--- src/rtl/harmonic_mix_sequencer_pkg.sv ---
// Shared widths, state encoding and saturation helper for the harmonic mix sequencer.
package harmonic_mix_sequencer_pkg;

  localparam int unsigned SAMPLE_W     = 16;
  localparam int unsigned ACC_W        = 32;
  // Level is a fraction of 2^DIVISOR_BITS; the adder divides each product by this.
  localparam int unsigned DIVISOR_BITS = 9;

  localparam logic signed [ACC_W-1:0] SatMax = 32'sd32767;
  localparam logic signed [ACC_W-1:0] SatMin = -32'sd32768;

  typedef enum logic [2:0] {
    StIdle   = 3'd0,
    StClear  = 3'd1,
    StFetch  = 3'd2,
    StStart  = 3'd3,
    StWait   = 3'd4,
    StOutput = 3'd5
  } state_e;

  // Clamp a full-width value into the signed 16-bit sample range.
  function automatic logic signed [SAMPLE_W-1:0] sat16(input logic signed [ACC_W-1:0] value);
    logic signed [SAMPLE_W-1:0] result;
    if (value > SatMax) begin
      result = 16'sh7fff;
    end else if (value < SatMin) begin
      result = 16'sh8000;
    end else begin
      result = value[SAMPLE_W-1:0];
    end
    return result;
  endfunction

endpackage

--- src/rtl/harmonic_mix_sequencer_sat_shift16.sv ---
// Arithmetic right shift of the accumulator followed by 16-bit saturation.
// Purely combinational; also used on the output filter path.
module harmonic_mix_sequencer_sat_shift16
  import harmonic_mix_sequencer_pkg::*;
#(
  parameter int unsigned OUT_SHIFT = 4
) (
  input  logic signed [ACC_W-1:0]    acc_i,
  output logic signed [SAMPLE_W-1:0] sat_o
);

  logic signed [ACC_W-1:0] shifted;

  // Shift keeps the sign, then clamp into range.
  always_comb begin
    shifted = acc_i >>> OUT_SHIFT;
    sat_o   = sat16(shifted);
  end

endmodule

--- src/rtl/harmonic_mix_sequencer.sv ---
// Harmonic mix sequencer: per output tick, clears the scaled-sample adder, walks every
// harmonic through lookup and one multiply-accumulate, then emits a saturated mix sample.
module harmonic_mix_sequencer
  import harmonic_mix_sequencer_pkg::*;
#(
  parameter int unsigned HARMONICS = 32,
  parameter int unsigned HARM_BITS = 5,
  parameter int unsigned OUT_SHIFT = 4
) (
  input  logic                       i_Clock,
  input  logic                       i_Reset,
  input  logic                       i_Sample_Tick,
  output logic [HARM_BITS-1:0]       o_Harmonic,
  output logic                       o_Lookup_Req,
  input  logic                       i_Lookup_Valid,
  input  logic signed [SAMPLE_W-1:0] i_Sample,
  input  logic signed [SAMPLE_W-1:0] i_Level,
  output logic                       o_Add_Clear,
  output logic                       o_Add_Start,
  output logic signed [SAMPLE_W-1:0] o_Add_Multiple,
  output logic signed [SAMPLE_W-1:0] o_Add_Sample,
  input  logic                       i_Add_Done,
  input  logic signed [ACC_W-1:0]    i_Accumulator,
  output logic signed [SAMPLE_W-1:0] o_Mix,
  output logic                       o_Mix_Valid,
  output logic                       o_Busy,
  output logic                       o_Overrun
);

  localparam logic [HARM_BITS-1:0] LastHarm = HARM_BITS'(HARMONICS - 1);
  localparam logic [HARM_BITS-1:0] HarmOne  = HARM_BITS'(1);

  state_e                      state_q, state_d;
  logic [HARM_BITS-1:0]        harm_q, harm_d;
  // Marks the first cycle of FETCH (request cycle) and of WAIT (guard cycle).
  logic                        first_q, first_d;
  logic signed [SAMPLE_W-1:0]  mult_q, mult_d;
  logic signed [SAMPLE_W-1:0]  samp_q, samp_d;
  logic signed [SAMPLE_W-1:0]  mix_q, mix_d;
  logic                        mix_valid_q, mix_valid_d;
  logic                        busy_q, busy_d;
  logic                        overrun_q, overrun_d;
  logic                        advance;
  logic signed [SAMPLE_W-1:0]  sat_mix;

  harmonic_mix_sequencer_sat_shift16 #(
    .OUT_SHIFT (OUT_SHIFT)
  ) u_sat_shift16 (
    .acc_i (i_Accumulator),
    .sat_o (sat_mix)
  );

  // Next-state logic: sequencing, operand capture and mix update.
  always_comb begin
    state_d     = state_q;
    harm_d      = harm_q;
    first_d     = 1'b0;
    mult_d      = mult_q;
    samp_d      = samp_q;
    mix_d       = mix_q;
    mix_valid_d = 1'b0;
    busy_d      = busy_q;
    overrun_d   = overrun_q;
    advance     = 1'b0;

    // Ticks are only honoured in IDLE; anything else is a dropped request.
    if (i_Sample_Tick && (state_q != StIdle)) begin
      overrun_d = 1'b1;
    end

    unique case (state_q)
      StIdle: begin
        if (i_Sample_Tick) begin
          state_d = StClear;
          busy_d  = 1'b1;
          harm_d  = '0;
        end
      end
      StClear: begin
        state_d = StFetch;
        first_d = 1'b1;
      end
      StFetch: begin
        // Valid is not trusted in the request cycle itself.
        if (!first_q && i_Lookup_Valid) begin
          mult_d = i_Level;
          samp_d = i_Sample;
          if (i_Level == '0) begin
            advance = 1'b1;
          end else begin
            state_d = StStart;
          end
        end
      end
      StStart: begin
        state_d = StWait;
        first_d = 1'b1;
      end
      StWait: begin
        // Done is still stale from the previous transaction in the guard cycle.
        if (!first_q && i_Add_Done) begin
          advance = 1'b1;
        end
      end
      StOutput: begin
        mix_d       = sat_mix;
        mix_valid_d = 1'b1;
        busy_d      = 1'b0;
        state_d     = StIdle;
      end
      default: begin
        state_d = StIdle;
      end
    endcase

    // Shared move to the next harmonic or to the output stage; never wraps.
    if (advance) begin
      if (harm_q == LastHarm) begin
        state_d = StOutput;
      end else begin
        harm_d  = harm_q + HarmOne;
        state_d = StFetch;
        first_d = 1'b1;
      end
    end
  end

  // State and output registers with synchronous reset.
  always_ff @(posedge i_Clock) begin
    if (i_Reset) begin
      state_q     <= StIdle;
      harm_q      <= '0;
      first_q     <= 1'b0;
      mult_q      <= '0;
      samp_q      <= '0;
      mix_q       <= '0;
      mix_valid_q <= 1'b0;
      busy_q      <= 1'b0;
      overrun_q   <= 1'b0;
    end else begin
      state_q     <= state_d;
      harm_q      <= harm_d;
      first_q     <= first_d;
      mult_q      <= mult_d;
      samp_q      <= samp_d;
      mix_q       <= mix_d;
      mix_valid_q <= mix_valid_d;
      busy_q      <= busy_d;
      overrun_q   <= overrun_d;
    end
  end

  // Strobes decode from state; reset forces clear high and masks the rest.
  always_comb begin
    o_Add_Clear  = i_Reset || (state_q == StClear);
    o_Add_Start  = !i_Reset && (state_q == StStart);
    o_Lookup_Req = !i_Reset && (state_q == StFetch) && first_q;
  end

  assign o_Harmonic     = harm_q;
  assign o_Add_Multiple = mult_q;
  assign o_Add_Sample   = samp_q;
  assign o_Mix          = mix_q;
  assign o_Mix_Valid    = mix_valid_q;
  assign o_Busy         = busy_q;
  assign o_Overrun      = overrun_q;

endmodule

--- config.mk ---
export PLATFORM = ihp-sg13g2
export DESIGN_NAME = harmonic_mix_sequencer
export DESIGN_NICKNAME = d
export VERILOG_FILES = /design/src/rtl/harmonic_mix_sequencer_pkg.sv /design/src/rtl/harmonic_mix_sequencer_sat_shift16.sv /design/src/rtl/harmonic_mix_sequencer.sv
export SDC_FILE = /design/constraint.sdc
export NUM_CORES = 1
export LEC_CHECK = 0
export BUFFER_PORTS_ARGS = -buffer_cell sg13g2_buf_4
export CAP_MARGIN = 20
export CORE_ASPECT_RATIO = 1.2
export CORE_UTILIZATION = 40
export CTS_BUF_LIST = sg13g2_buf_2
export DETAILED_ROUTE_END_ITERATION = 10
export PLACE_DENSITY_LB_ADDON = 0.3
export SETUP_SLACK_MARGIN = 0.3
export SYNTH_ARGS = -nofsm -noshare
export SYNTH_HDL_FRONTEND = slang
export SYNTH_SLANG_ARGS = --single-unit
--- constraint.sdc ---
create_clock -name i_Clock -period 1.25 [get_ports i_Clock]
set_clock_uncertainty 0.05 [all_clocks]
set_input_delay 0.25 -clock i_Clock [delete_from_list [all_inputs] [get_ports i_Clock]]
set_output_delay 0.25 -clock i_Clock [all_outputs]
set_load 0.02 [all_outputs]
==> impl_metrics.json <==
{
  "p_leak_nw": 269.4,
  "antenna_found_initial": 0,
  "timing.rr.end": "state_q[2]$_SDFFE_PP0P_",
  "synth_area_leaders": "dfrbpq_1, nand2_1, a21oi_1",
  "finalHoldViolations": 0,
  "synth_top_area_cell": "dfrbpq_1",
  "holdPathStages": 2,
  "die_y_um": 159.3,
  "path_buf_inv": 10,
  "avgSynthCellArea_um2": 16.72,
  "final_common_cell": "buf_1",
  "io_buffers": 123,
  "rsz0062_at_grt": "true",
  "synthCells": 308,
  "area_growth_pct": 97.29,
  "relSlewSlack_pct": 89.90,
  "ys_types": 31,
  "grt_first_pass_wirelength_um": 21360,
  "drive_above_1_share_pct": 53.15,
  "crit_chain": "buf_8 -> nand2b_2 -> buf_1 -> buf_1 -> buf_1 -> buf_1 -> buf_1 -> buf_2 -> buf_2 -> buf_2 -> inv_2 -> a22oi_1 -> a21oi_1",
  "grt_max_degree": 17,
  "dpl.hpwl_um": 10030,
  "critPathMaxStageDelay_ns": 0.20,
  "nets": 701,
  "min_path_type": "in2reg",
  "power_density_nw_per_um2": 386.3,
  "cts_made_buffers": 17,
  "grt_pass1_vias": 3143,
  "post-place-ws_ns": -0.1069,
  "r2r_setup_slack_ns": -0.08,
  "drc": 0,
  "cp-end-kind": "flop",
  "violations": "max-fanout violations, negative setup slack",
  "yosysTopAreaCellShare_pct": 57.06,
  "n_antenna_cell": 0,
  "wl_metal2_um": 9721,
  "timing.hold.ws_ns": 0.05258,
  "die_width_um": 138.6,
  "final_antenna_net_count": 0,
  "cts_tree": "done",
  "critPathMaxFanout": 3,
  "hold_end": "state_q[2]$_SDFFE_PP0P_",
  "wl_metal4_um": 515,
  "cpMostUsedCell": "buf_1",
  "core.rowCount": 32,
  "maxCapViolations": 0,
  "num_io_pins": 128,
  "insertion_delay_ns": 0.32,
  "start_util_pct": 41.26,
  "hold_start": "i_Reset",
  "final.min_clock_period_ns": 1.329,
  "status": "complete, but fails checks",
  "syn_area_um2": 5151,
  "cts_root_buf": "buf_2",
  "drt_iter0_drc": 273,
  "cts.sinks": 60,
  "vias": 3341,
  "path_delay_family": "buffers and inverters",
  "final_cell_mix": "buf_1, buf_8, buf_4, tiehi, dfrbpq_2",
  "worst_pin_slew_ns": 0.2533,
  "final-setup-viol-count": 4,
  "wl_um": 16290,
  "finalCritPeriodShare_pct": 106.4,
  "viasPerCell": 5.270,
  "critPathArrivalTime_ns": 1.47,
  "htreeDepth": 4,
  "ys_ff_latch": 60,
  "final_max_slew_viol_count": 0,
  "crit_type": "reg2reg",
  "wl_per_cell_um": 25.70,
  "worstPathRequired_ns": 1.39,
  "grtUsageTotal_pct": 8.633,
  "rr_worst_depth": 13,
  "n_tap_cell": 0,
  "route.metal3.wl_um": 6054,
  "cp_slowest_cell": "dfrbpq_2",
  "dieArea_um2": 22080,
  "grt-ovfl-total": 0,
  "clock_path_buffers": 2,
  "first_pass_iters": 4,
  "fmax_mhz": 752.2,
  "synth_warnings": 1,
  "routabilityCongestion": 0.5844,
  "worst_slack_ns": -0.07940,
  "irDropWorstVdd_mv": 4.531,
  "ys_seq_area_share_pct": 57.06,
  "r2r_start": "state_q[2]$_SDFFE_PP0P_",
  "path_clk_slew_ns": 0.05,
  "drv_fanout": 1,
  "setup.worst_path.start_class": "flop",
  "fp.coreArea_um2": 12480
}
[cells in the mapped netlist, drive strengths merged]
| master | n |
|---|---|
| a21oi | 57 |
| a221oi | 2 |
| a22oi | 2 |
| and2 | 5 |
| and3 | 1 |
| and4 | 3 |
| buf | 21 |
| dfrbpq | 60 |
| inv | 7 |
| mux2 | 2 |
| nand2 | 86 |
| nand2b | 5 |
| nand3 | 3 |
| nand3b | 2 |
| nand4 | 8 |
| nor2 | 5 |
| nor2b | 4 |
| nor3 | 3 |
| nor4 | 7 |
| o21ai | 22 |
| or3 | 1 |
| tiehi | 1 |
| xnor2 | 1 |
[worst max path at each step]
| stage | end | start | cells past startpoint |
|---|---|---|---|
| 2_1_floorplan | o_Harmonic[3]$_SDFF_PP0_ | i_Level[8] | 6 |
| 3_3_place_gp | o_Harmonic[3]$_SDFF_PP0_ | i_Level[3] | 7 |
| 3_5_place_dp | o_Harmonic[1]$_SDFF_PP0_ | i_Level[3] | 7 |
| 4_1_cts | o_Add_Clear | state_q[2]$_SDFFE_PP0P_ | 4 |
| 5_1_grt | state_q[2]$_SDFFE_PP0P_ | state_q[2]$_SDFFE_PP0P_ | 13 |
| 6_report | state_q[2]$_SDFFE_PP0P_ | state_q[2]$_SDFFE_PP0P_ | 13 |
[where the power goes]
group	total, W	switching [W]	internal, W
Combinational	0.000525	0.000226	0.000299
Sequential	0.00266	0.0000189	0.00264
Clock	0.000742	0.000468	0.000273
Total	0.00393	0.000713	0.00321
[worst reg2reg max path, stage delays in order (launching register included)]
cell,delay (ns)
dfrbpq_2,0.20
buf_8,0.07
nand2b_2,0.11
buf_1,0.08
buf_1,0.07
buf_1,0.07
buf_1,0.07
buf_1,0.07
buf_2,0.07
buf_2,0.08
buf_2,0.08
inv_2,0.03
a22oi_1,0.08
a21oi_1,0.09
[per-stage QoR]
step	total power (W)	instance area (um^2)	setup TNS, ns	util [%]	instances
5_1_grt	0.004057	10160	-0.7486	81.41	634
2_1_floorplan	0.002816	5790	0	-	367
6_report	0.003926	10160	-0.1446	81.41	634
4_1_cts	0.003809	8983	-0.007091	71.96	579
3_3_place_gp	0.003012	7700	-0.3473	61.69	518
3_5_place_dp	0.003018	7700	-0.4868	61.69	518
[cells by family (layout without fill, tap and decap cells)]
| family | after synthesis | in the layout | share of synthesized area, % |
|---|---|---|---|
| xor+xnor | 1 | 1 | 0.2818 |
| simple gates | 133 | 133 | 22.65 |
| buf+inv | 28 | 295 | 4.156 |
| compound gates | 83 | 83 | 15.00 |
| flops | 60 | 60 | 57.06 |
| mux | 2 | 2 | 0.7045 |
| other cells | 1 | 60 | 0.1409 |
[flip-flops by register name (all words and copies together), names as in the netlist]
| register | flops |
|---|---|
| first_q | 1 |
| o_Add_Multiple | 16 |
| o_Add_Sample | 16 |
| o_Busy | 1 |
| o_Harmonic | 5 |
| o_Mix | 16 |
| o_Mix_Valid | 1 |
| o_Overrun | 1 |
| state_q | 3 |
[cell type report]
type | count | area (um^2)
Clock buffer | 17 | 154.2
Sequential cell | 60 | 3045
Timing Repair Buffer | 267 | 4108
Tie cell | 60 | 435.5
Inverter | 7 | 41.73
Clock inverter | 4 | 21.77
Fill cell | 447 | 2321
Multi-Input combinational cell | 219 | 2357
[layer usage]
metal   GRT usage (%)  share of wire (%)  vias up
Metal5              0                  0        -
Metal4              0                3.2        0
Metal3          11.67                 37       81
Metal2          24.48                 60     1566
Metal1              -                  -     1694
[repair_timing]
item | 4_1_cts | 5_1_grt
endpoints found under the setup margin | 71 | 118
cloned | 0 | 0
setup buffers | 40 | 44
endpoints found under the hold margin | 0 | 11
resized for setup | 126 | 116
hold buffers | 0 | 11
pin swaps | 34 | 10
(Power assumes the default switching activity.)
